--- src/rtl/pipe_hazard_ctrl.sv ---
// Interlock/sequencing controller for the 5-stage MIPS32 pipeline: destination scoreboard,
// RAW stall, branch squash and HLT drain. Optional forwarding mode under PIPE_HAZ_FWD_EN.
module pipe_hazard_ctrl #(
    parameter int DEPTH = 3,
    parameter int REG_W = 5,
    parameter int CNT_W = 16
) (
    input  logic             clk1,
    input  logic             rst,
    input  logic             id_valid,
    input  logic [REG_W-1:0] id_rs,
    input  logic [REG_W-1:0] id_rt,
    input  logic             id_use_rs,
    input  logic             id_use_rt,
    input  logic             id_wr,
    input  logic [REG_W-1:0] id_rd,
    input  logic             id_load,
    input  logic             id_hlt,
    input  logic             ex_br_taken,
    output logic             stall,
    output logic             flush,
    output logic             pc_en,
    output logic             ifid_en,
    output logic             halted,
    output logic [CNT_W-1:0] stall_cnt
`ifdef PIPE_HAZ_FWD_EN
    ,
    output logic [1:0]       fwd_a,
    output logic [1:0]       fwd_b
`endif
);

    logic [DEPTH-1:0] valid_reg;
    logic [DEPTH-1:0] load_reg;
    logic [REG_W-1:0] rd_reg [DEPTH];
    logic             halt_pend_reg;
    logic             halted_reg;
    logic [CNT_W-1:0] stall_cnt_reg;
    logic [DEPTH-1:0] match_rs;
    logic [DEPTH-1:0] match_rt;
    logic             hazard;
    logic             push_valid;

    // R0 is hardwired zero, so it never creates a dependency.
    generate
        for (genvar gi = 0; gi < DEPTH; gi++) begin : g_match
            assign match_rs[gi] = valid_reg[gi] && (rd_reg[gi] == id_rs) && (id_rs != '0) && id_use_rs;
            assign match_rt[gi] = valid_reg[gi] && (rd_reg[gi] == id_rt) && (id_rt != '0) && id_use_rt;
        end
    endgenerate

`ifdef PIPE_HAZ_FWD_EN
    // Only a load still in EX cannot be bypassed; everything else forwards.
    assign hazard = (match_rs[0] || match_rt[0]) && load_reg[0];

    // Walk oldest to youngest so the youngest match overrides.
    always_comb begin
        fwd_a = 2'b00;
        fwd_b = 2'b00;
        for (int i = DEPTH - 1; i >= 0; i--) begin
            if (i < 3 && match_rs[i]) fwd_a = 2'(i + 1);
            if (i < 3 && match_rt[i]) fwd_b = 2'(i + 1);
        end
    end
`else
    assign hazard = |(match_rs | match_rt);
    logic unused_load;
    assign unused_load = ^load_reg;
`endif

    assign flush      = ex_br_taken;
    assign stall      = id_valid && !ex_br_taken && !halted_reg && hazard;
    assign pc_en      = !stall && !halt_pend_reg && !halted_reg;
    assign ifid_en    = pc_en;
    assign halted     = halted_reg;
    assign stall_cnt  = stall_cnt_reg;
    assign push_valid = id_valid && id_wr && (id_rd != '0) && !stall && !flush;

    always_ff @(posedge clk1) begin
        if (rst) begin
            valid_reg     <= '0;
            load_reg      <= '0;
            for (int i = 0; i < DEPTH; i++) rd_reg[i] <= '0;
            halt_pend_reg <= 1'b0;
            halted_reg    <= 1'b0;
            stall_cnt_reg <= '0;
        end else begin
            for (int i = DEPTH - 1; i > 0; i--) begin
                valid_reg[i] <= valid_reg[i-1];
                rd_reg[i]    <= rd_reg[i-1];
                load_reg[i]  <= load_reg[i-1];
            end
            valid_reg[0] <= push_valid;
            rd_reg[0]    <= id_rd;
            load_reg[0]  <= id_load;

            if (stall && stall_cnt_reg != '1)
                stall_cnt_reg <= stall_cnt_reg + 1'b1;

            // Halt completes only once every in-flight writer has retired.
            if (halted_reg) begin
                halt_pend_reg <= 1'b0;
            end else if (halt_pend_reg && valid_reg == '0) begin
                halted_reg    <= 1'b1;
                halt_pend_reg <= 1'b0;
            end else if (id_valid && id_hlt && !flush && !stall) begin
                halt_pend_reg <= 1'b1;
            end
        end
    end

endmodule

--- config.mk ---
export PLATFORM = ihp-sg13g2
export DESIGN_NAME = pipe_hazard_ctrl
export DESIGN_NICKNAME = d
export VERILOG_FILES = /design/src/rtl/pipe_hazard_ctrl.sv
export SDC_FILE = /design/constraint.sdc
export NUM_CORES = 1
export LEC_CHECK = 0
export BUFFER_PORTS_ARGS = -buffer_cell sg13g2_buf_2
export CAP_MARGIN = 30
export CORE_ASPECT_RATIO = 1.5
export CORE_MARGIN = 20
export CORE_UTILIZATION = 43
export DETAILED_ROUTE_END_ITERATION = 10
export PLACE_DENSITY = 0.65
export SETUP_SLACK_MARGIN = 0.1
export SLEW_MARGIN = 25
export SYNTH_ARGS = -nofsm -noshare
export SYNTH_HDL_FRONTEND = slang
export SYNTH_SLANG_ARGS = --single-unit
--- constraint.sdc ---
create_clock -name clk1 -period 2.54 [get_ports clk1]
set_input_delay 0.508 -clock clk1 [delete_from_list [all_inputs] [get_ports clk1]]
set_output_delay 0.508 -clock clk1 [all_outputs]
set_load 0.005 [all_outputs]
==> flow_results.org, run 1 <==
** STA
- Setup repair after global routing left no endpoint under its margin.
- Number of endpoints with negative hold slack in the final report :: 0
- The worst path uses 78.56% of the clock period.
- Relative max-transition margin :: 90.18%
- Timing would allow up to 501.1 MHz.
- Max Transition Viols Final :: 0
- The max-fanout violation count came to 0.
- Setup violations remaining at the end of the flow were counted as 0.
- Summed over all failing endpoints, the final setup total negative slack is 0 ps.
- Crit path time final :: 1996 ps
- The clock arrives with 5.591 ps of skew.
- For the pin with the worst max-slew slack, the measured transition is 246.1 ps.

** Routing
- Average detailed-routed wire length per instance :: 21.92 um
- Length of routed wiring on Metal2 :: 4160 um
- The first routing iteration left 127 violations.
- Routed vias :: 1,605
- Detailed routing placed a total of 2559 um of wire on Metal3.
- Final routed wirelength across all metal layers :: 6794 um
- After detailed routing, the Metal4 layer carries 74 um of wire.
- Once detail routing completed, the nets flagged for antenna violations numbered 0.
- After detailed routing, the number of vias per cell comes to 5.177.
- Number of search-and-repair iterations in the first detailed-routing pass :: 4
- Number of DRC violations after detailed routing :: 0

** Final layout
- Max reg flops :: 16
- Once layout is complete, the cells apart from fillers number 310.
- The area growth from synthesis to layout is 20.77%.
- Diode insertion count for antenna repair :: 0
- Fraction of layout instances using a drive strength above 1 :: 18.71%
- The net count of the finished layout is 332.
- # fillers :: 501

** Critical path
- Kind of critical path :: in -> out
- In this run the critical register-to-register path is captured at stall_cnt[11].
- Critical Path Fanout Max :: 8
- Arrival @ worst endpoint :: 1490 ps
- Worst flop-to-flop path startpoint :: stall_cnt[1]
- The worst setup path is captured at an output pin.
- STA classifies the critical path startpoint as an input port.
- In this run the register-to-register setup slack is 830 ps.
- For the worst flop-to-flop path, the logic depth is 8.
- For the worst setup path, the data required time is 2030 ps.

** Min path
- Counting instances, the worst hold path has a depth of 1.
- Worst hold path class :: reg -> reg
- The path with the worst hold slack has its endpoint at rd_reg[0][11].
- Start point of the worst hold path :: rd_reg[0][6]

** Floorplanning
- From bottom edge to top edge, the die measures 153.8 um.
- Die extent in x :: 115.9 um
- Num tapcells :: 0
- Once the floorplan was initialized, standard cells occupied 44.94% of the core.
- After floorplanning, the core was sized to cover 8261 um^2.
- Num rows :: 29
- The floorplan step defined a die boundary enclosing 17,820 um^2.
- I/O pin count :: 45

** Logic synthesis
- Yosys Warn Count :: 2
- Dividing the synthesized area by the synthesized cell count gives 17.03 um^2.
- By area, the combinational part of the netlist is dominated by simple AND/OR/NAND/NOR gates.
- Count of mapped cells out of synthesis :: 218
- Netlist Area Pre-Place :: 3712 um^2
- Synth unique cells :: 30
- Simple-gate portion of the synthesized area :: 26.10%
- The synthesized netlist devotes 11.73% of its cell area to XOR and XNOR gates.
- Flip-flop and latch count after synthesis :: 36
- Compound-gate portion of the synthesized area :: 4.641%
- Of the synthesized area, sequential elements account for 47.51%.
- In the synthesized netlist, mux cells make up 5.865% of the area.

** Clock tree
- Number of instances resized during post-cts repair :: 0
- Hold-fix buffer count after cts :: 0
- TritonCTS built the clock tree.
- The clock passes through at most 2 buffers.
- Clock Pin Slew Worst Setup and Hold Paths :: 40 ps
- Number of post-CTS setup repair buffers :: 0
- Clock tree synthesis inserted a total of 9 buffers.
- H-tree Lvls :: 3
- Clock latency on the worst-skew pair, taken at its later pin, is 220 ps.
- Counting every sink on the clock net gives 36.
- In this run the clock root is driven by a sg13g2_buf_4.

** Global routing
- In this run the most used layer during global routing was Metal2.
- For this run, the total global-route usage over all layers was measured as 5.511%.
- Global-route track usage on Metal3 :: 7.577%
- Largest net degree at the start of global routing :: 9
- The via count of the first global-routing pass is 1,658.
- The initial antenna violation count came to 0.
- GR Metal4 Demand/Resource :: 0%
- Global routing used 15.56% of the available Metal2 tracks.
- First-pass GRT wire length :: 10,520 um
- Remaining global-route overflow :: 0

** Power
- The analysis attributes to cell leakage a power of 0.2483 uW.
- In this run the power spent charging and discharging nets is 183.3 uW.
- The internal portion of the total power is 949.4 uW.
- In this run switching power makes up 16.18% of total power.
- In this run, the clock network consumes 24.1% of the power.
- Of the total power, registers draw 69.3%.
- For this design the ratio of total power to cell area is 252.7 nW/um^2.
- Of the total power, combinational logic draws 6.6%.
- VDD IR-drop max :: 1.059 mV

** Placement
- Cell count after placement :: 297
- Final GP Congestion :: 0.5260
- Buffers on Ports :: 43
- HPWL reported at the end of detailed placement :: 5381 um

** Flow run
- Max-cap violations in this run came to 0.

** Status
- Status :: finished, final reports clean
==> critical path, cell delays in order <==
cell and delay, ps:
sg13g2_buf_2 90, sg13g2_xor2_1 110, sg13g2_nor4_1 210, sg13g2_nand3_1 160, sg13g2_a21oi_1 110, sg13g2_nor2_2 110
sg13g2_inv_1 100, sg13g2_buf_2 100
==> worst max-delay path by stage <==
stage / from / endpoint / slack (ps) / cells past startpoint
final: id_rt[3] / stall / 540 / 8
after global routing: id_rs[1] / stall / 430 / 8
after CTS: id_rt[3] / stall / 510 / 8
after floorplan: id_rt[3] / stall / 850 / 6
after global placement: id_rt[3] / stall / 540 / 8
after detailed placement: id_rt[3] / stall / 520 / 8
==> metal layers <==
layer	up-vias	share of wire [%]
Metal5	-	0
Metal4	0	1.1
Metal3	13	38
Metal2	682	61
Metal1	910	-
==> synthesized netlist by cell type, drive strengths merged <==
cell type  number  area (um^2)
dfrbpq         36         1764
nor2b          26        235.9
nor2           24        177.8
xor2           24        348.4
mux2           12        217.7
nor4           12        130.6
a21oi           9        87.09
buf             9        97.98
inv             9        48.99
and2            8        72.58
nor3            7        70.76
o21ai           7        63.50
xnor2           6        87.09
nand3           5        45.36
nand2           4        29.03
nand2b          3        27.22
a22oi           2        21.70
and3            2        25.40
and4            2        32.66
nand3b          2        25.40
nand4           2        21.77
or2             2        18.14
or3             2        27.22
or4             2        29.03
tiehi           1        7.258
==> power groups by stage <==
stage                     clock network [uW]  registers [uW]  logic (uW)
after CTS                                283             785        74.5
after global placement                     0             794        72.8
after detailed placement                   0             794        74.0
final                                    273             785        74.7
after global routing                     307             785        83.7
after floorplan                            0             792        45.8
==> through the flow <==
stage	hold WS [ps]	util (%)	setup slack (ps)	instance area [um^2]	power, uW
2_1_floorplan	276.3	-	849.0	3966	838.0
3_3_place_gp	297.8	52.43	538.2	4331	867.1
3_5_place_dp	298.0	52.43	521.0	4331	868.4
4_1_cts	307.4	54.27	511.4	4483	1143
5_1_grt	314.1	54.27	429.4	4483	1176
6_report	304.2	54.27	544.5	4483	1133
==> cell type report <==
class / count / area, um^2 / share of cell area [%]
Clock buffer: 9 / 130.6 / 2.914
Clock inverter: 4 / 21.77 / 0.4856
Inverter: 9 / 48.99 / 1.093
Tie cell: 36 / 261.3 / 5.828
Timing Repair Buffer: 53 / 462.7 / 10.32
Sequential cell: 36 / 1764 / 39.34
Multi-Input combinational cell: 163 / 1794 / 40.02
==> cells in the final DEF, fill, tap and decap left out <==
master,count
sg13g2_or3_2,1
sg13g2_inv_1,13
sg13g2_nor3_2,1
sg13g2_a21oi_1,8
sg13g2_or4_1,2
sg13g2_nor2_1,23
sg13g2_mux2_1,12
sg13g2_and3_1,2
sg13g2_nand3_1,5
sg13g2_xor2_1,24
sg13g2_nor4_1,12
sg13g2_buf_4,9
sg13g2_dfrbpq_1,36
sg13g2_and4_2,2
sg13g2_buf_2,43
sg13g2_nand4_1,2
sg13g2_o21ai_1,7
sg13g2_tiehi,36
sg13g2_nor2_2,1
sg13g2_a21oi_2,1
sg13g2_or2_1,2
sg13g2_nor2b_1,26
sg13g2_nand2_1,4
sg13g2_or3_1,1
sg13g2_nand3b_1,2
sg13g2_a22oi_1,2
sg13g2_and2_1,8
sg13g2_nand2b_1,3
sg13g2_xnor2_1,6
sg13g2_nor3_1,6
sg13g2_buf_1,10
==> cells by family (layout without fill, tap and decap cells) <==
group / count (synthesis) / in the layout
mux: 12 / 12
simple gates: 103 / 103
buf+inv: 18 / 75
compound gates: 18 / 18
xor+xnor: 30 / 30
flops: 36 / 36
other cells: 1 / 36
(Power assumes the default switching activity.)
==> run 2: changes to the inputs <==
==> constraint.sdc (replaced) <==
create_clock -name clk1 -period 2.1 [get_ports clk1]
set_input_delay 0.42 -clock clk1 [delete_from_list [all_inputs] [get_ports clk1]]
set_output_delay 0.42 -clock clk1 [all_outputs]
set_load 0.005 [all_outputs]
==> flow_results.org, run 2 (same netlist as run 1, synthesis figures left out) <==
** Status
- The run finished with clean final reports.

** Placement
- Cell count after placement :: 300
- After legalization and detailed placement, the total HPWL measured 5529 um.
- Buffers on Ports :: 43
- At the end of routability-driven placement, the weighted congestion stood at 0.5241.

** Routing
- Length of routed wiring on Metal2 :: 4191 um
- Via density :: 5.243
- Final routed wirelength across all metal layers :: 6824 um
- After detailed routing, the average wire length per cell comes to 21.80 um.
- Highest routing layer actually used :: Metal4
- Amount of wire on Metal3 after detailed routing :: 2559 um
- Number of DRC violations after detailed routing :: 0
- Post-detailed-route count of antenna-violating nets :: 0
- In this run, the number of DRC markers left after iteration 0 of detailed routing was 59.
- Detailed routing placed a total of 72 um of wire on Metal4.
- Routed vias :: 1,641
- Number of search-and-repair iterations in the first detailed-routing pass :: 6

** STA
- The worst pin sits at a relative slew slack of 90.02%.
- The max-fanout violation count was 0.
- RSZ-0062 raised after global routing :: false
- Crit path time final :: 1821 ps
- For the pin with the worst max-slew slack, the measured transition is 250.2 ps.
- Number of endpoints with negative hold slack in the final report :: 0
- Fraction of the cycle the final worst path needs :: 86.71%
- Max Transition Viols Final :: 0
- Clk_skew :: 4.941 ps
- Total negative slack :: 0 ps
- Setup violations remaining at the end of the flow were counted as 0.
- Derived from the worst setup path, the maximum achievable clock frequency is 549.2 MHz.

** Final layout
- Non-filler instance count after layout :: 313
- Most common library cell in the layout ignoring fill and taps :: sg13g2_buf_2
- Nets :: 335
- Max reg flops :: 16
- Diode insertion count for antenna repair :: 0
- Compared with the post-synthesis result, the final layout area differs by 21.41%.
- Fill cells in the final layout number 479.
- The post-route netlist has 18.85% of its cells at a drive strength greater than 1.
- Top library cells by usage in the layout, fill and taps aside :: 44 x sg13g2_buf_2, 36 x sg13g2_dfrbpq_1, 36 x sg13g2_tiehi

** Clock tree
- Number of post-CTS setup repair buffers :: 0
- The clock net in this run drives a total of 36 sinks.
- Gates resized during post-CTS repair numbered 0.
- Clock tree synthesis inserted a total of 9 buffers.
- H-tree Lvls :: 3
- In this run the deepest clock path goes through 2 buffers.
- The number of hold buffers added after CTS was 0.
- After clock tree synthesis, the clock-pin slew on the worst setup and hold paths is 40 ps.
- Clock latency at the later pin of the worst-skew pair :: 230 ps
- TritonCTS built the clock tree.
- The tree is rooted in a sg13g2_buf_4.

** Critical path
- Slowest stage delay, CP :: 230 ps
- The worst setup path is launched from an input port.
- Data on the critical path is required at its endpoint by 1680 ps.
- Cell chain of the critical path :: buf_2, xor2_1, nor4_1, a22oi_1, a21oi_1, nor2_2, inv_1, buf_2
- Critical Path Fanout Max :: 5
- Together, buffers and inverters on the worst path number 3.
- Crit-path most repeated cell :: sg13g2_buf_2
- CP endpoint kind :: output pin
- Arrival @ worst endpoint :: 1400 ps
- The critical path is of the in -> out type.
- The kind of cell with the highest combined delay along the critical path is simple AND/OR/NAND/NOR gates.
- The largest individual stage delay along the critical path comes from the cell sg13g2_nor4_1.

** Floorplanning
- I/O pin count :: 45
- Die extent in x :: 115.9 um
- Measured along the y axis, the die boundary spans 153.8 um.
- Tap insertion was completed with 0 tapcells.
- The total area inside the core boundary comes to 8261 um^2.
- In this run the core area contains 29 standard-cell rows.
- Initial core utilization :: 44.94%
- The floorplan step defined a die boundary enclosing 17,820 um^2.

** Min path
- The worst hold path belongs to the class reg -> reg.

** Global routing
- The initial antenna violation count came to 0.
- The via count of the first global-routing pass was 1,681.
- Global routing consumed, over all layers together, 5.620% of the routing resources.
- Entering global routing, the biggest net connects 9 pins.
- Remaining global-route overflow :: 0
- First-pass GRT wire length :: 10,760 um

** Power
- VDD IR-drop max :: 2.008 mV
- Leakage power :: 0.2510 uW
- Dividing total power by cell area gives a power density of 303.2 nW/um^2.

** Flow run
- The tool flagged a number of max-cap violations equal to 0.
## run 2: worst register-to-register path, stage delays in order (launching register included)
cell and delay [ps]:
sg13g2_dfrbpq_1 220, sg13g2_nand4_1 250, sg13g2_nor3_2 180, sg13g2_and4_2 250, sg13g2_and4_2 260, sg13g2_buf_1 140
sg13g2_nand2b_1 100, sg13g2_nor3_1 50, sg13g2_mux2_1 130
## run 2: power breakdown
part           internal, uW  total (uW)  switching [uW]
Combinational          45.0        91.2            46.2
Sequential              941         950            8.49
Clock                   163         326             163
## run 2: area by class of cell
| cell class | count | area [um^2] | area share [%] |
|---|---|---|---|
| multi-input combinational | 163 | 1794 | 39.81 |
| sequential | 36 | 1764 | 39.13 |
| timing repair buffer | 56 | 486.3 | 10.79 |
| tie | 36 | 261.3 | 5.797 |
| clock buffer | 9 | 130.6 | 2.899 |
| inverter | 9 | 48.99 | 1.087 |
| clock inverter | 4 | 21.77 | 0.4831 |
## run 2: path summary, 6_finish.rpt
path,from,end,slack [ps],cells after the start
setup / recovery,id_rs[1],stall,280,8
hold / removal,rd_reg[0][8],rd_reg[0][13],300,1
setup reg to reg,stall_cnt[1],stall_cnt[11],400,8
hold reg to reg,rd_reg[0][8],rd_reg[0][13],300,1
## run 2: per-stage QoR
stage	total power, uW	hold WS [ps]	util, %	setup slack (ps)	instance area, um^2
final	1367	301.5	54.56	279.1	4507
after global routing	1423	315.6	54.56	207.8	4507
after CTS	1381	308.9	54.56	277.8	4507
after detailed placement	1051	298.7	52.71	242.7	4355
after global placement	1049	296.8	52.71	260.3	4355
after floorplan	1014	276.3	-	585.0	3966
## run 2: routing by layer
metal / vias up / GRT usage [%]
Metal3: 17 / 7.478
Metal1: 914 / -
Metal4: 0 / 0
Metal2: 710 / 16.21
Metal5: - / 0
